This design was run with a modified .lib file in place of the original IHP SG13G2 PDK's. Gate delays, capacitances and power were changed (see the excerpt below), so these are not the results of the original IHP SG13G2. The PDK's .lef, .gds and wire RC files are unchanged.

--- config.mk ---
export PLATFORM = ihp-sg13g2
export DESIGN_NAME = seq_chunk_adder
export DESIGN_NICKNAME = d
export VERILOG_FILES = /design/src/rtl/seq_adder_pkg.sv /design/src/rtl/rca_chunk.sv /design/src/rtl/seq_chunk_adder.sv
export SDC_FILE = /design/constraint.sdc
export NUM_CORES = 1
export LEC_CHECK = 0
export ABC_AREA = 1
export ABC_CLOCK_PERIOD_IN_PS = 2100
export BUFFER_PORTS_ARGS = -buffer_cell sg13g2_buf_2
export CAP_MARGIN = 40
export CORE_ASPECT_RATIO = 0.7
export CORE_MARGIN = 24
export CORE_UTILIZATION = 50
export DETAILED_ROUTE_END_ITERATION = 7
export HOLD_SLACK_MARGIN = 0.12
export LIB_FILES = /design/modified/sg13g2_stdcell_typ_1p20V_25C.lib
export MAX_ROUTING_LAYER = Metal4
export PLACE_DENSITY_LB_ADDON = 0.1
export SLEW_MARGIN = 20
export SYNTH_ARGS = -nofsm -noshare
export SYNTH_HDL_FRONTEND = slang
export SYNTH_SLANG_ARGS = --single-unit
--- constraint.sdc ---
create_clock -name clk -period 2.1 [get_ports clk]
set_input_delay 0.105 -clock clk [delete_from_list [all_inputs] [get_ports clk]]
set_output_delay 0.105 -clock clk [all_outputs]
set_load 0.005 [all_outputs]
--- src/rtl/seq_adder_pkg.sv ---
// Shared types and helpers for the sequential chunked adder.
package seq_adder_pkg;

    // Controller states
    typedef enum logic [1:0] {
        S_IDLE = 2'd0,
        S_RUN  = 2'd1,
        S_DONE = 2'd2
    } state_t;

    // Default geometry of the datapath adder
    localparam int unsigned DEF_WIDTH = 32;
    localparam int unsigned DEF_CHUNK = 8;
    localparam int unsigned NCHUNK    = DEF_WIDTH / DEF_CHUNK;

    // Ceiling log2; returns 0 for v <= 1
    function automatic int unsigned clog2(input int unsigned v);
        int unsigned r;
        r = 0;
        for (int i = 0; i < 32; i++) begin
            if ((64'(1) << i) < 64'(v)) begin
                r = 32'(i + 1);
            end
        end
        return r;
    endfunction

    // Width of a counter over n values, at least one bit
    function automatic int unsigned idx_width(input int unsigned n);
        return (clog2(n) == 0) ? 1 : clog2(n);
    endfunction

endpackage

--- src/rtl/rca_chunk.sv ---
// Combinational CHUNK-bit ripple-carry slice built from full-adder cells.
module rca_chunk #(
    parameter int unsigned CHUNK = 8
) (
    input  logic [CHUNK-1:0] x,
    input  logic [CHUNK-1:0] y,
    input  logic             ci,
    output logic [CHUNK-1:0] sum,
    output logic             co,
    output logic             c_msb_in
);

    logic [CHUNK:0] c;

    assign c[0] = ci;

    // One full-adder cell per bit
    for (genvar i = 0; i < CHUNK; i++) begin : g_fa
        assign sum[i]   = x[i] ^ y[i] ^ c[i];
        assign c[i + 1] = (x[i] & y[i]) | (c[i] & (x[i] ^ y[i]));
    end

    assign co       = c[CHUNK];
    assign c_msb_in = c[CHUNK - 1];

endmodule

--- src/rtl/seq_chunk_adder.sv ---
// Multi-cycle add/subtract unit: one CHUNK-wide ripple slice reused per cycle,
// carry registered between chunks, start/busy/done handshake.
// Optional signed-overflow output enabled by defining SEQ_ADDER_OVF_EN.
module seq_chunk_adder
    import seq_adder_pkg::*;
#(
    parameter int unsigned WIDTH = DEF_WIDTH,
    parameter int unsigned CHUNK = DEF_CHUNK
) (
    input  logic             clk,
    input  logic             rst,
    input  logic             start,
    input  logic             sub,
    input  logic [WIDTH-1:0] a,
    input  logic [WIDTH-1:0] b,
    input  logic             c_in,
    output logic [WIDTH-1:0] s,
    output logic             c_out,
    output logic             busy,
    output logic             done
`ifdef SEQ_ADDER_OVF_EN
    ,
    output logic             ovf
`endif
);

    localparam int unsigned NCH   = WIDTH / CHUNK;
    localparam int unsigned IDX_W = idx_width(NCH);
    localparam logic [IDX_W-1:0] LAST = IDX_W'(NCH - 1);

    state_t             state;
    logic [WIDTH-1:0]   a_r;
    logic [WIDTH-1:0]   b_r;
    logic               carry;
    logic [IDX_W-1:0]   idx;

    logic [CHUNK-1:0]   x_c;
    logic [CHUNK-1:0]   y_c;
    logic [CHUNK-1:0]   sum_c;
    logic               co_c;
    logic               c_msb_c;

    // Select the operand chunk addressed by idx
    always_comb begin
        x_c = '0;
        y_c = '0;
        for (int k = 0; k < int'(NCH); k++) begin
            if (idx == IDX_W'(k)) begin
                x_c = a_r[k*CHUNK +: CHUNK];
                y_c = b_r[k*CHUNK +: CHUNK];
            end
        end
    end

    rca_chunk #(
        .CHUNK (CHUNK)
    ) u_slice (
        .x        (x_c),
        .y        (y_c),
        .ci       (carry),
        .sum      (sum_c),
        .co       (co_c),
        .c_msb_in (c_msb_c)
    );

`ifndef SEQ_ADDER_OVF_EN
    logic c_msb_unused;
    assign c_msb_unused = c_msb_c;
`endif

    // Controller, operand/carry/index registers and result register
    always_ff @(posedge clk or posedge rst) begin
        if (rst) begin
            state <= S_IDLE;
            a_r   <= '0;
            b_r   <= '0;
            carry <= 1'b0;
            idx   <= '0;
            s     <= '0;
            c_out <= 1'b0;
            busy  <= 1'b0;
            done  <= 1'b0;
`ifdef SEQ_ADDER_OVF_EN
            ovf   <= 1'b0;
`endif
        end else begin
            done <= 1'b0;
            case (state)
                S_IDLE, S_DONE: begin
                    // Leaving DONE publishes the result held since the last chunk
                    if (state == S_DONE) begin
                        done <= 1'b1;
                    end
                    if (start) begin
                        a_r   <= a;
                        b_r   <= b ^ {WIDTH{sub}};
                        carry <= sub ? 1'b1 : c_in;
                        idx   <= '0;
                        busy  <= 1'b1;
                        state <= S_RUN;
                    end else begin
                        state <= S_IDLE;
                    end
                end
                S_RUN: begin
                    for (int k = 0; k < int'(NCH); k++) begin
                        if (idx == IDX_W'(k)) begin
                            s[k*CHUNK +: CHUNK] <= sum_c;
                        end
                    end
                    carry <= co_c;
                    idx   <= idx + IDX_W'(1);
                    if (idx == LAST) begin
                        c_out <= co_c;
`ifdef SEQ_ADDER_OVF_EN
                        ovf   <= c_msb_c ^ co_c;
`endif
                        busy  <= 1'b0;
                        state <= S_DONE;
                    end
                end
                default: begin
                    busy  <= 1'b0;
                    state <= S_IDLE;
                end
            endcase
        end
    end

endmodule
--- ihp-sg13g2_excerpts/config.mk ---
# Excerpt of ihp-sg13g2/config.mk
# A value set with ?= is a default, which the design's own settings replace.
export DONT_USE_CELLS += \
sg13g2_lgcp_1 \
sg13g2_sighold \
sg13g2_slgcp_1 \
sg13g2_dfrbp_2
export CORE_MARGIN ?= 17.5
export PLACE_DENSITY ?= 0.65
export MIN_ROUTING_LAYER    ?= Metal2
export MAX_ROUTING_LAYER    ?= Metal5
--- ihp-sg13g2_excerpts/tech.lef ---
# Excerpt of ihp-sg13g2/lef/sg13g2_tech.lef
LAYER Metal2
  TYPE ROUTING ;
  DIRECTION VERTICAL ;
  PITCH 0.48 ;
  WIDTH 0.20 ;
END Metal2
LAYER Metal3
  TYPE ROUTING ;
  DIRECTION HORIZONTAL ;
  PITCH 0.42 ;
  WIDTH 0.20 ;
END Metal3
LAYER Metal4
  TYPE ROUTING ;
  DIRECTION VERTICAL ;
  PITCH 0.48 ;
  WIDTH 0.20 ;
END Metal4
LAYER Metal5
  TYPE ROUTING ;
  DIRECTION HORIZONTAL ;
  PITCH 0.42 ;
  WIDTH 0.20 ;
END Metal5
# Excerpt of ihp-sg13g2/lef/sg13g2_stdcell.lef
SITE CoreSite
  CLASS CORE ;
  SIZE 0.48 BY 3.78 ;
END CoreSite
--- ihp-sg13g2_excerpts/setRC.tcl ---
# Excerpt of ihp-sg13g2/setRC.tcl
# Resistance in kohm and capacitance in pF, per um of wire. Final timing uses extracted values instead.
set_layer_rc -layer Metal2 -resistance 2.53519E-03 -capacitance 1.69121E-04
set_layer_rc -layer Metal3 -resistance 1.54329E-03 -capacitance 1.82832E-04
set_layer_rc -layer Metal4 -resistance 6.31424E-04 -capacitance 1.66454E-04
set_layer_rc -layer Metal5 -resistance 6.84051E-04 -capacitance 8.57431E-05
set_wire_rc -signal -resistance 2.07259E-03 -capacitance 1.73072E-04
set_wire_rc -clock -resistance 2.48603E-03 -capacitance 1.44812E-04
--- ihp-sg13g2_excerpts/modified/cells.lib ---
/* modified .lib: these are not the original PDK's values */
/* An excerpt, not the whole library; the values are the modified ones that the flow read. It holds,
   for a selection of cell families, the type with the most total area after synthesis of run 1.
   Some cells of the worst setup path after layout of run 1 are included. Delay tables are given for
   some arcs of that path, cut to the rows and columns near its slews and loads. Of an arc's
   conditions, only those that set its delay on the path are kept. Further tables are examples, with
   their first few index points only. Everything else is left out. */
/* /design/modified/sg13g2_stdcell_typ_1p20V_25C.lib (modified) */
library (sg13g2_stdcell_typ_1p20V_25C) {
  delay_model : table_lookup;
  capacitive_load_unit (1,pf);
  leakage_power_unit : "1pW";
  time_unit : "1ns";
  voltage_unit : "1V";
  nom_voltage : 1.2;
  power_lut_template (POWER_7x7ds1) {
    variable_1 : input_transition_time;
    variable_2 : total_output_net_capacitance;
  }
  lu_table_template (TIMING_DELAY_7x7ds1) {
    variable_1 : input_net_transition;
    variable_2 : total_output_net_capacitance;
  }
  power_lut_template (passive_POWER_7x1ds1) {
    variable_1 : input_transition_time;
  }
  cell (sg13g2_a21oi_1) {
    area : 9.072;
    cell_leakage_power : 84.713;
    pin (Y) {
      direction : "output";
      function : "!((A1*A2)+B1)";
      timing () {
        related_pin : "A1";
        timing_sense : negative_unate;
        timing_type : combinational;
        cell_fall (TIMING_DELAY_7x7ds1) {
          index_1 ("0.0186, 0.0966, 0.174");
          index_2 ("0.001, 0.0234");
          values ( \
            "0.037118, 0.12622", \
            "0.0645146, 0.16571", \
            "0.0816543, 0.200442" \
          );
        }
      }
      internal_power () {
        related_pin : "B1";
        rise_power (POWER_7x7ds1) {
          index_1 ("0.0186, 0.0966");
          index_2 ("0.001, 0.0234");
          values ( \
            "0.00390246, 0.00468108", \
            "0.00379902, 0.00424802" \
          );
        }
      }
    }
    pin (A1) {
      direction : "input";
      capacitance : 0.0030742;
    }
    pin (A2) {
      direction : "input";
      capacitance : 0.00311048;
    }
    pin (B1) {
      direction : "input";
      capacitance : 0.00293586;
    }
  }
  cell (sg13g2_and2_1) {
    area : 9.072;
    cell_leakage_power : 116.969;
    pin (X) {
      direction : "output";
      function : "(A*B)";
      timing () {
        related_pin : "A";
        timing_sense : positive_unate;
        timing_type : combinational;
        cell_rise (TIMING_DELAY_7x7ds1) {
          index_1 ("0.0186, 0.0966, 0.174");
          index_2 ("0.001, 0.0234");
          values ( \
            "0.0696124, 0.141836", \
            "0.103412, 0.176657", \
            "0.125592, 0.199705" \
          );
        }
      }
    }
    pin (A) {
      direction : "input";
      capacitance : 0.00231373;
    }
    pin (B) {
      direction : "input";
      capacitance : 0.00230787;
    }
  }
  cell (sg13g2_buf_1) {
    area : 7.2576;
    cell_leakage_power : 169.888;
    pin (X) {
      direction : "output";
      function : "A";
      timing () {
        related_pin : "A";
        timing_sense : positive_unate;
        timing_type : combinational;
        cell_rise (TIMING_DELAY_7x7ds1) {
          index_1 ("0.0186, 0.0966");
          index_2 ("0.001, 0.0234");
          values ( \
            "0.055168, 0.128", \
            "0.0921015, 0.165643" \
          );
        }
      }
    }
    pin (A) {
      direction : "input";
      capacitance : 0.00230866;
    }
  }
  cell (sg13g2_dfrbpq_1) {
    area : 48.9888;
    cell_leakage_power : 530.937;
    pin (Q) {
      direction : "output";
      function : "IQ";
      timing () {
        related_pin : "CLK";
        timing_sense : non_unate;
        timing_type : rising_edge;
        cell_rise (TIMING_DELAY_7x7ds1) {
          index_1 ("0.0186, 0.0966, 0.174");
          index_2 ("0.039, 0.0648, 0.108");
          values ( \
            "0.22779, 0.289598, 0.392404", \
            "0.260695, 0.322196, 0.42507", \
            "0.282657, 0.344148, 0.44699" \
          );
        }
      }
    }
    pin (CLK) {
      direction : "input";
      capacitance : 0.00301895;
      internal_power () {
        rise_power (passive_POWER_7x1ds1) {
          index_1 ("0.0186, 0.0966, 0.174");
          values ( \
            "0.0115991, 0.0111935, 0.0112212" \
          );
        }
      }
    }
    pin (D) {
      direction : "input";
      capacitance : 0.00154739;
    }
    pin (RESET_B) {
      direction : "input";
      capacitance : 0.00554446;
    }
    ff (IQ,IQN) {
      clear : "RESET_B'";
      clocked_on : "CLK";
      next_state : "D";
    }
  }
  cell (sg13g2_inv_1) {
    area : 5.4432;
    cell_leakage_power : 44.7323;
    pin (Y) {
      direction : "output";
      function : "!(A)";
    }
    pin (A) {
      direction : "input";
      capacitance : 0.00321154;
    }
  }
  cell (sg13g2_inv_4) {
    area : 10.8864;
    pin (Y) {
      direction : "output";
      function : "!(A)";
      timing () {
        related_pin : "A";
        timing_sense : negative_unate;
        timing_type : combinational;
        cell_fall (TIMING_DELAY_7x7ds1) {
          index_1 ("0.0966, 0.174");
          index_2 ("0.001, 0.0936");
          values ( \
            "0.0319803, 0.117677", \
            "0.0399339, 0.151627" \
          );
        }
      }
    }
    pin (A) {
      direction : "input";
      capacitance : 0.0125676;
    }
  }
  cell (sg13g2_mux2_1) {
    area : 18.144;
    cell_leakage_power : 229.095;
    pin (X) {
      direction : "output";
      function : "(!S*A0)+(S*A1)";
      timing () {
        related_pin : "A0";
        timing_sense : positive_unate;
        timing_type : combinational;
        cell_rise (TIMING_DELAY_7x7ds1) {
          index_1 ("0.0186, 0.0966, 0.174");
          index_2 ("0.001, 0.0234");
          values ( \
            "0.0645429, 0.122237", \
            "0.0935559, 0.151521", \
            "0.113299, 0.171994" \
          );
        }
      }
      internal_power () {
        related_pin : "S";
        rise_power (POWER_7x7ds1) {
          index_1 ("0.0186, 0.0966");
          index_2 ("0.001, 0.0234, 0.039");
          values ( \
            "0.0146136, 0.0152264, 0.0152706", \
            "0.0144665, 0.0150482, 0.0151423" \
          );
        }
      }
    }
    pin (A0) {
      direction : "input";
      capacitance : 0.00261372;
    }
    pin (A1) {
      direction : "input";
      capacitance : 0.00271153;
    }
    pin (S) {
      direction : "input";
      capacitance : 0.00474729;
    }
  }
  cell (sg13g2_nand2_1) {
    area : 7.2576;
    cell_leakage_power : 108.869;
    pin (Y) {
      direction : "output";
      function : "!(A*B)";
      timing () {
        related_pin : "A";
        timing_sense : negative_unate;
        timing_type : combinational;
        cell_fall (TIMING_DELAY_7x7ds1) {
          index_1 ("0.174, 0.3294, 0.6408");
          index_2 ("0.001, 0.0234, 0.039");
          values ( \
            "0.0789272, 0.241438, 0.324228", \
            "0.100001, 0.308586, 0.40571", \
            "0.129886, 0.40767, 0.531594" \
          );
        }
      }
    }
    pin (A) {
      direction : "input";
      capacitance : 0.0024819;
    }
    pin (B) {
      direction : "input";
      capacitance : 0.00256118;
    }
  }
  cell (sg13g2_nor2_1) {
    area : 7.2576;
    cell_leakage_power : 60.5342;
    pin (Y) {
      direction : "output";
      function : "!(A+B)";
    }
    pin (A) {
      direction : "input";
      capacitance : 0.00264539;
    }
    pin (B) {
      direction : "input";
      capacitance : 0.00253958;
    }
  }
  cell (sg13g2_nor2_2) {
    area : 10.8864;
    pin (Y) {
      direction : "output";
      function : "!(A+B)";
      timing () {
        related_pin : "B";
        timing_sense : negative_unate;
        timing_type : combinational;
        cell_rise (TIMING_DELAY_7x7ds1) {
          index_1 ("0.0186, 0.0966");
          index_2 ("0.0234, 0.039");
          values ( \
            "0.10031, 0.146425", \
            "0.134574, 0.181724" \
          );
        }
      }
    }
    pin (A) {
      direction : "input";
      capacitance : 0.00504889;
    }
    pin (B) {
      direction : "input";
      capacitance : 0.00487576;
    }
  }
  cell (sg13g2_o21ai_1) {
    area : 9.072;
    cell_leakage_power : 162.099;
    pin (Y) {
      direction : "output";
      function : "!((A1+A2)*B1)";
      timing () {
        related_pin : "A1";
        timing_sense : negative_unate;
        timing_type : combinational;
        cell_rise (TIMING_DELAY_7x7ds1) {
          index_1 ("0.0186, 0.0966, 0.174");
          index_2 ("0.001, 0.0234");
          values ( \
            "0.0782046, 0.261644", \
            "0.111558, 0.299557", \
            "0.133244, 0.332005" \
          );
        }
      }
    }
    pin (A1) {
      direction : "input";
      capacitance : 0.00407958;
    }
    pin (A2) {
      direction : "input";
      capacitance : 0.00404213;
    }
    pin (B1) {
      direction : "input";
      capacitance : 0.00388365;
    }
  }
  cell (sg13g2_xnor2_1) {
    area : 14.5152;
    cell_leakage_power : 167.5;
    pin (Y) {
      direction : "output";
      function : "!(A^B)";
      timing () {
        related_pin : "A";
        timing_sense : positive_unate;
        timing_type : combinational;
        when : "B";
        cell_fall (TIMING_DELAY_7x7ds1) {
          index_1 ("0.0186, 0.0966");
          index_2 ("0.001, 0.0234, 0.039");
          values ( \
            "0.0562425, 0.132681, 0.183459", \
            "0.0843199, 0.160918, 0.211815" \
          );
        }
      }
    }
    pin (A) {
      direction : "input";
      capacitance : 0.0047223;
    }
    pin (B) {
      direction : "input";
      capacitance : 0.00427418;
    }
  }
  cell (sg13g2_xor2_1) {
    area : 14.5152;
    pin (X) {
      direction : "output";
      function : "(A^B)";
      timing () {
        related_pin : "B";
        timing_sense : positive_unate;
        timing_type : combinational;
        when : "!A";
        cell_rise (TIMING_DELAY_7x7ds1) {
          index_1 ("0.0186, 0.0966, 0.174");
          index_2 ("0.001, 0.0234, 0.039");
          values ( \
            "0.0591385, 0.160644, 0.230851", \
            "0.083879, 0.1871, 0.257903", \
            "0.1007, 0.203981, 0.274775" \
          );
        }
      }
    }
    pin (A) {
      direction : "input";
      capacitance : 0.00482603;
    }
    pin (B) {
      direction : "input";
      capacitance : 0.00431391;
    }
  }
}
# results with the modified .lib
# Use of the excerpt's cells after synthesis of run 1
# cell_type count area_um2
set synth_cell_usage {}
lappend synth_cell_usage {dfrbpq_1 104 5094.8}
lappend synth_cell_usage {a21oi_1 66 598.8}
lappend synth_cell_usage {mux2_1 32 580.6}
lappend synth_cell_usage {xnor2_1 39 566.1}
lappend synth_cell_usage {nor2_1 70 508.0}
lappend synth_cell_usage {nand2_1 30 217.7}
lappend synth_cell_usage {buf_1 22 159.7}
lappend synth_cell_usage {xor2_1 8 116.1}
lappend synth_cell_usage {nor2_2 7 76.2}
lappend synth_cell_usage {inv_1 11 59.9}
lappend synth_cell_usage {and2_1 2 18.1}
lappend synth_cell_usage {inv_4 1 10.9}
lappend synth_cell_usage {o21ai_1 1 9.1}
lappend synth_cell_usage {{types not in the excerpt (13)} 73 846.6}
lappend synth_cell_usage {{all cells} 466 8862.6}

# Cell delays on the worst setup path of the routed design of run 1
# Extracted parasitics: loads include the wires, and delays are computed at the effective capacitance, not at the whole load.
dict set report layout_launch {
  kind {register to register}
  launch_clock_arrival_ns 0.3367
}
# cell_type arc edge_in_out input_wire_delay_ns input_slew_ns load_pF arc_delay_ns out_arrival_ns
set layout_arcs {}
lappend layout_arcs {dfrbpq_1 CLK->Q rise->rise 0.0000 0.0338 0.0488 0.2570 0.5937}
lappend layout_arcs {inv_4 A->Y rise->fall 0.0008 0.1738 0.0116 0.0526 0.6471}
lappend layout_arcs {nor2_2 B->Y fall->rise 0.0001 0.0377 0.0388 0.1541 0.8013}
lappend layout_arcs {nand2_1 A->Y rise->fall 0.0004 0.1744 0.0033 0.0958 0.8975}
lappend layout_arcs {nand2_1 A->Y fall->rise 0.0000 0.0692 0.0089 0.0765 0.9740}
lappend layout_arcs {nor2_2 B->Y rise->fall 0.0002 0.0707 0.0099 0.0493 1.0234}
lappend layout_arcs {xnor2_1 A->Y fall->fall 0.0002 0.0318 0.0096 0.0903 1.1139}
lappend layout_arcs {nor2b_2 B_N->Y fall->fall 0.0001 0.0600 0.0054 0.0963 1.2102}
lappend layout_arcs {nor2b_2 A->Y fall->rise 0.0000 0.0273 0.0086 0.0565 1.2668}
lappend layout_arcs {nor2b_1 A->Y rise->fall 0.0001 0.0534 0.0053 0.0439 1.3108}
lappend layout_arcs {nor2b_2 A->Y fall->rise 0.0000 0.0311 0.0127 0.0701 1.3809}
lappend layout_arcs {nor2b_2 A->Y rise->fall 0.0002 0.0698 0.0060 0.0412 1.4223}
lappend layout_arcs {nor2b_2 A->Y fall->rise 0.0001 0.0283 0.0083 0.0559 1.4782}
lappend layout_arcs {nor2b_1 A->Y rise->fall 0.0001 0.0523 0.0054 0.0437 1.5220}
lappend layout_arcs {nor2b_2 A->Y fall->rise 0.0000 0.0312 0.0107 0.0640 1.5860}
lappend layout_arcs {nor2b_2 A->Y rise->fall 0.0001 0.0620 0.0056 0.0383 1.6244}
lappend layout_arcs {nor2b_2 A->Y fall->rise 0.0000 0.0275 0.0089 0.0573 1.6817}
lappend layout_arcs {nor2b_1 A->Y rise->fall 0.0000 0.0543 0.0053 0.0442 1.7260}
lappend layout_arcs {nor2b_2 A->Y fall->rise 0.0000 0.0310 0.0091 0.0591 1.7851}
lappend layout_arcs {xor2_1 B->X rise->rise 0.0001 0.0558 0.0184 0.1501 1.9353}
lappend layout_arcs {a21oi_1 A1->Y rise->fall 0.0003 0.1390 0.0038 0.0877 2.0233}
dict set report layout_path_end {
  arrival_time_ns 2.0234
  required_time_ns 2.3289
  slack_ns 0.3056
}

# results with the modified .lib
==> flow_summary.json, run 1 <==
{
  "finalCriticalPeriod_ns": 1.79,
  "area_delta_synth_final_pct": 32.9,
  "tap_cells": 0,
  "final_layout_size_suffix_gt1_share_pct": 21.7,
  "worstPathRequired_ns": 2.33,
  "p_per_area_nw_per_um2": 865,
  "metal2_usage_pct": 19.8,
  "grt_pass1_vias": 4243,
  "synth.avg_cell_area_um2": 19.0,
  "hold_violations": 0,
  "yosysWarnings": 1,
  "route.detailed.drc": 0,
  "drtIter0Drc": 207,
  "cp_slowest_cell": "dfrbpq_1",
  "start_kind": "register",
  "max-cap-violations": 0,
  "routed_wl_um": 18000,
  "crit_chain": "inv_4 -> nor2_2 -> nand2_1 -> nand2_1 -> nor2_2 -> xnor2_1 -> nor2b_2 -> nor2b_2 -> nor2b_1 -> nor2b_2 -> nor2b_2 -> nor2b_2 -> nor2b_1 -> nor2b_2 -> nor2b_2 -> nor2b_2 -> nor2b_1 -> nor2b_2 -> xor2_1 -> a21oi_1",
  "busiest_layer": "Metal2",
  "ir_worst_vdd_v": 0.0370,
  "htree_levels": 4,
  "critPathTopFamily": "simple AND/OR/NAND/NOR gates",
  "metal3_usage_pct": 11.4,
  "violations": "max-fanout violations",
  "path_buf_inv": 1,
  "dpl.cell_count": 596,
  "grt_setup_unrepaired": "false",
  "yosysSeqAreaShare_pct": 57.5,
  "diodes": 0,
  "grt_antenna_before_repair": 0,
  "slowest_delay_ns": 0.26,
  "fmax_mhz": 557,
  "multiInputGateArea_um2": 3380,
  "dieArea_um2": 33000,
  "ys_types": 26,
  "regArea_um2": 5090,
  "syn_area_um2": 8860,
  "setup.worst_path.class": "register to register",
  "routabilityCongestion": 0.594,
  "initial_core_util_pct": 52.7,
  "p_leak_nw": 485,
  "insertion_delay_ns": 0.34,
  "clk_pin_slew_ns": 0.03,
  "dp_hpwl_um": 14100,
  "firstDrtPassIters": 4,
  "detail-route-antenna-nets": 0,
  "critical_path_arrival_ns": 2.02,
  "grt-ovfl-total": 0,
  "grt.total_usage_pct": 10.5,
  "finClkSkew_ns": 0.00628,
  "relSlewSlack_pct": 89.0,
  "cts_tree": "done",
  "outcome": "finished with violations",
  "cts_sinks": 104,
  "grt_max_degree": 17,
  "rrSetupSlack_ns": 0.31,
  "grt_use_metal4_pct": 0,
  "core_um2": 16800,
  "fin_cells": 687,
  "vias": 3861,
  "portBuffers": 103,
  "final_max_slew_viol_count": 0,
  "critPathMaxFanout": 8,
  "ios": 104,
  "drv_fanout": 1,
  "end_kind": "register",
  "fp.dieH_um": 159,
  "mappedNetlistNets": 535,
  "cts.repair.resized": 0,
  "holdBufCountCts": 66,
  "routed_via_density": 5.62,
  "cts_made_buffers": 17,
  "rows": 28,
  "setup_viol": 0,
  "fin_crit_sh_pct": 85.4,
  "final_cell_mix": "104 x dfrbpq_1, 104 x buf_2, 70 x nor2_1, 66 x a21oi_1, 66 x dlygate4sd3_1",
  "tightestPinTransition_ns": 0.275,
  "fillers": 756,
  "cts_setup_buffers": 0,
  "synthesis.instances": 466,
  "hp-class": "primary input to register",
  "grt_pass1_wl_um": 28600,
  "wire_per_inst_um": 26.2,
  "cts_max_path_buffers": 2,
  "cts_root_buf": "buf_8",
  "cpMostUsedCell": "nor2b_2",
  "nets": 750,
  "die_w_um": 207,
  "ys_ff_latch": 104,
  "fin_setup_tns_ns": 0
}
layout make-up:
class	instances	area share, %
multi-input cells	319	28.7
repair buffers	226	20.6
flip-flops and latches	104	43.3
clock buffers	17	6.36
inverters	13	0.678
clock inverters	8	0.370
registers in the layout (all words and copies together) (netlist names):
name / count
a_r: 32
b_r: 32
busy: 1
c_out: 1
carry: 1
done: 1
idx: 2
s: 32
state: 2
report_power, final:
group,switching [mW],internal [mW],total [mW]
registers,0.380,4.21,4.59
logic,1.64,2.19,3.83
clock network,0.590,1.19,1.78
total,2.61,7.58,10.2
synthesized netlist by cell type:
| master | n | area (µm²) |
|---|---|---|
| buf_8 | 2 | 47.2 |
| nor2b_1 | 9 | 81.6 |
| nand2_2 | 5 | 54.4 |
| nand2b_1 | 6 | 54.4 |
| xnor2_1 | 39 | 566 |
| dfrbpq_1 | 104 | 5090 |
| nor2_2 | 7 | 76.2 |
| inv_1 | 11 | 59.9 |
| nor2_1 | 70 | 508 |
| buf_4 | 2 | 29.0 |
| buf_1 | 22 | 160 |
| buf_2 | 3 | 27.2 |
| o21ai_1 | 1 | 9.07 |
| buf_16 | 1 | 45.4 |
| a22oi_1 | 20 | 217 |
| xor2_1 | 8 | 116 |
| inv_4 | 1 | 10.9 |
| a21oi_2 | 1 | 14.5 |
| mux2_1 | 32 | 581 |
| nand2_1 | 30 | 218 |
| nor2b_2 | 12 | 152 |
| a221oi_1 | 3 | 43.5 |
| a21oi_1 | 66 | 599 |
| inv_2 | 1 | 7.26 |
| and2_1 | 2 | 18.1 |
| nand3_1 | 8 | 72.6 |
path summary, 6_finish.rpt:
path / from / endpoint / depth (start not counted)
max in group asynchronous: rst / b_r[19] / 5
min in group asynchronous: rst / s[28] / 3
max: idx[0] / s[23] / 20
max reg2reg: idx[0] / s[23] / 20
min reg2reg: state[0] / done / 1
min: start / b_r[3] / 4
worst reg2reg max path, stage delays in order (launching register included):
cell and delay (ns):
dfrbpq_1 0.26, inv_4 0.05, nor2_2 0.15, nand2_1 0.10, nand2_1 0.08, nor2_2 0.05, xnor2_1 0.09, nor2b_2 0.10
nor2b_2 0.06, nor2b_1 0.04, nor2b_2 0.07, nor2b_2 0.04, nor2b_2 0.06, nor2b_1 0.04, nor2b_2 0.06, nor2b_2 0.04
nor2b_2 0.06, nor2b_1 0.04, nor2b_2 0.06, xor2_1 0.15, a21oi_1 0.09
cells by family after synthesis:
group	Yosys count	share of synthesized area [%]
AND/OR/NAND/NOR	149	13.9
flip-flops	104	57.5
AO/OA/AOI/OAI	91	9.96
XOR/XNOR	47	7.70
buffers and inverters	43	4.36
multiplexers	32	6.55
metrics by stage:
stage / hold slack [ns] / area [µm²] / utilization, % / power, mW / setup slack (ns)
finish: 0.126 / 11800 / 70.0 / 10.2 / 0.306
global route: 0.146 / 11800 / 70.0 / 10.8 / 0.0757
CTS: 0.122 / 11800 / 70.0 / 10.3 / 0.272
detailed placement: 0.236 / 9910 / 58.9 / 8.41 / 0.278
global placement: 0.224 / 9910 / 58.9 / 8.33 / 0.390
floorplan: 0.209 / 8870 / - / 7.49 / 0.520
layer usage:
layer	wire length, µm	part of all wire (%)
Metal2	10300	57
Metal3	7350	41
Metal4	328	1.8
Metal5	0	0
Power figures use the tool's default switching activity.
==> run 2, diff against run 1 <==
Settings changed: CORE_UTILIZATION 50 to 51, CTS_BUF_LIST set to sg13g2_buf_2 sg13g2_buf_4 sg13g2_buf_8.
# results with the modified .lib
==> run 2 against run 1 <==
Compared with the run above:
- the run still ends with max-fanout violations unresolved
- count of clock-buffer cells in the layout is the same
- worst hold slack gained 0.0023 ns
- final area shrank 3.3%
- final cell count shrank 0.73%
- first-iteration DRC count shrank 26%
- routed wire length is essentially flat
- critical endpoint is now carry
==> flow_summary.json, run 2 (synthesis results as in run 1) <==
{
  "cts_setup_buffers": 0,
  "min-delay-start": "sub",
  "cts_sinks": 104,
  "dieArea_um2": 32500,
  "path_buf_inv": 5,
  "portBuffers": 103,
  "final_max_slew_viol_count": 0,
  "violations": "max-fanout violations",
  "placedInstanceArea_um2": 9870,
  "die_w_um": 206,
  "ir_worst_vdd_v": 0.0137,
  "grt_pass1_wl_um": 28800,
  "diodes": 0,
  "drv_fanout": 1,
  "cts_tree": "done",
  "metal3_length_um": 7650,
  "grt_max_degree": 17,
  "grt_antenna_before_repair": 0,
  "slowest_delay_ns": 0.27,
  "fin_setup_tns_ns": 0,
  "routabilityCongestion": 0.618,
  "insertion_delay_ns": 0.26,
  "cts_made_buffers": 17,
  "critical_path_arrival_ns": 1.94,
  "critPathMaxFanout": 8,
  "dp_hpwl_um": 13700,
  "routed_via_density": 5.66,
  "largestRegisters": "a_r x32, b_r x32, s x32",
  "htree_levels": 4,
  "rows": 28,
  "worstPathRequired_ns": 2.27,
  "grt_pass1_vias": 4298,
  "crit_chain": "inv_4 -> nor2_2 -> buf_1 -> buf_1 -> a22oi_1 -> inv_1 -> a221oi_1 -> xnor2_1 -> nor2b_1 -> nor2b_2 -> nor2b_2 -> nor2b_2 -> nor2b_1 -> nor2b_2 -> nor2b_1 -> nor2b_2 -> nor2b_2 -> nor2b_2 -> inv_1",
  "grt-ovfl-total": 0,
  "relSlewSlack_pct": 88.2,
  "final_area_um2": 11400,
  "fin_ws_ns": 0.325,
  "hold_end": "b_r[27]",
  "finalCriticalPeriod_ns": 1.78,
  "tightestPinTransition_ns": 0.296,
  "ff2ff_path_depth": 19,
  "initial_core_util_pct": 53.2,
  "route.detailed.drc": 0,
  "fp.dieH_um": 158,
  "drtIter0Drc": 154,
  "setup.worst_path.class": "register to register",
  "hp-class": "primary input to register",
  "max-cap-violations": 0,
  "area_delta_synth_final_pct": 28.6,
  "routed_wl_um": 18000,
  "vias": 3858,
  "holdBufCountCts": 66,
  "p_per_area_nw_per_um2": 840,
  "tap_cells": 0,
  "rrSetupSlack_ns": 0.32,
  "nets": 745,
  "firstDrtPassIters": 4,
  "p_leak_nw": 482,
  "core_um2": 16700,
  "cts_max_path_buffers": 2,
  "final_cell_mix": "105 x buf_2, 104 x dfrbpq_1, 70 x nor2_1, 66 x a21oi_1, 66 x dlygate4sd3_1",
  "hold_violations": 0,
  "final_common_cell": "buf_2",
  "drt-metal2-wl_um": 10100,
  "top_layer_used": "Metal4",
  "r2r-start": "idx[0]",
  "fin_crit_sh_pct": 84.5,
  "cts_root_buf": "buf_8",
  "setup_viol": 0,
  "final_layout_size_suffix_gt1_share_pct": 22.0,
  "route.metal4.wl_um": 246,
  "outcome": "finished with violations",
  "hold_depth": 3,
  "grt_setup_unrepaired": "false",
  "pre_cts_ws_ns": 0.327,
  "cts.repair.resized": 0,
  "start_kind": "register",
  "reg2reg_to": "carry",
  "critPathTopFamily": "simple AND/OR/NAND/NOR gates",
  "whs_ns": 0.128,
  "worst-path-stages": 19,
  "fmax_mhz": 563,
  "finClkSkew_ns": 0.00596,
  "cpMostUsedCell": "nor2b_2",
  "cp_slowest_cell": "dfrbpq_1",
  "end_kind": "register",
  "ios": 104,
  "grt.total_usage_pct": 10.9,
  "clk_pin_slew_ns": 0.04,
  "detail-route-antenna-nets": 0,
  "power_mw": 9.57,
  "wire_per_inst_um": 26.4
}
## run 2: layout make-up
type                            instances  area [µm²]
Clock buffer                           17         401
Timing Repair Buffer                  221        2390
Inverter                               13        79.8
Sequential cell                       104        5090
Clock inverter                          8        43.5
Multi-Input combinational cell        319        3380
Fill cell                             780        5270
## run 2: through the flow
step,util (%),std cells
2_1_floorplan,-,466
3_3_place_gp,59.2,591
3_5_place_dp,59.2,591
4_1_cts,68.4,682
5_1_grt,68.4,682
6_report,68.4,682
## run 2: worst max-delay path by stage
stage | start | endpoint | slack (ns)
CTS | idx[0] | carry | 0.33
detailed placement | idx[0] | s[23] | 0.33
floorplan | idx[0] | carry | 0.52
finish | idx[0] | carry | 0.32
global route | idx[0] | carry | 0.14
global placement | idx[0] | carry | 0.42
## run 2: metal layers
metal,vias up,GRT usage (%)
Metal1,2055,-
Metal2,1756,19.9
Metal3,47,12.2
Metal4,0,0
Metal5,-,-
## run 2: power breakdown
group          total (mW)  internal [mW]  switching (mW)
sequential           4.58           4.21           0.374
combinational        3.88           2.19            1.69
clock                1.12          0.619           0.498
total                9.57           7.02            2.56
## run 2: worst register-to-register path, stage by stage (launching register included)
cell and delay [ns]:
dfrbpq_1 0.27, inv_4 0.05, nor2_2 0.14, buf_1 0.16, buf_1 0.20, a22oi_1 0.09, inv_1 0.04, a221oi_1 0.04
xnor2_1 0.09, nor2b_1 0.13, nor2b_2 0.05, nor2b_2 0.05, nor2b_2 0.04, nor2b_1 0.07, nor2b_2 0.04, nor2b_1 0.07
nor2b_2 0.05, nor2b_2 0.05, nor2b_2 0.03, inv_1 0.03
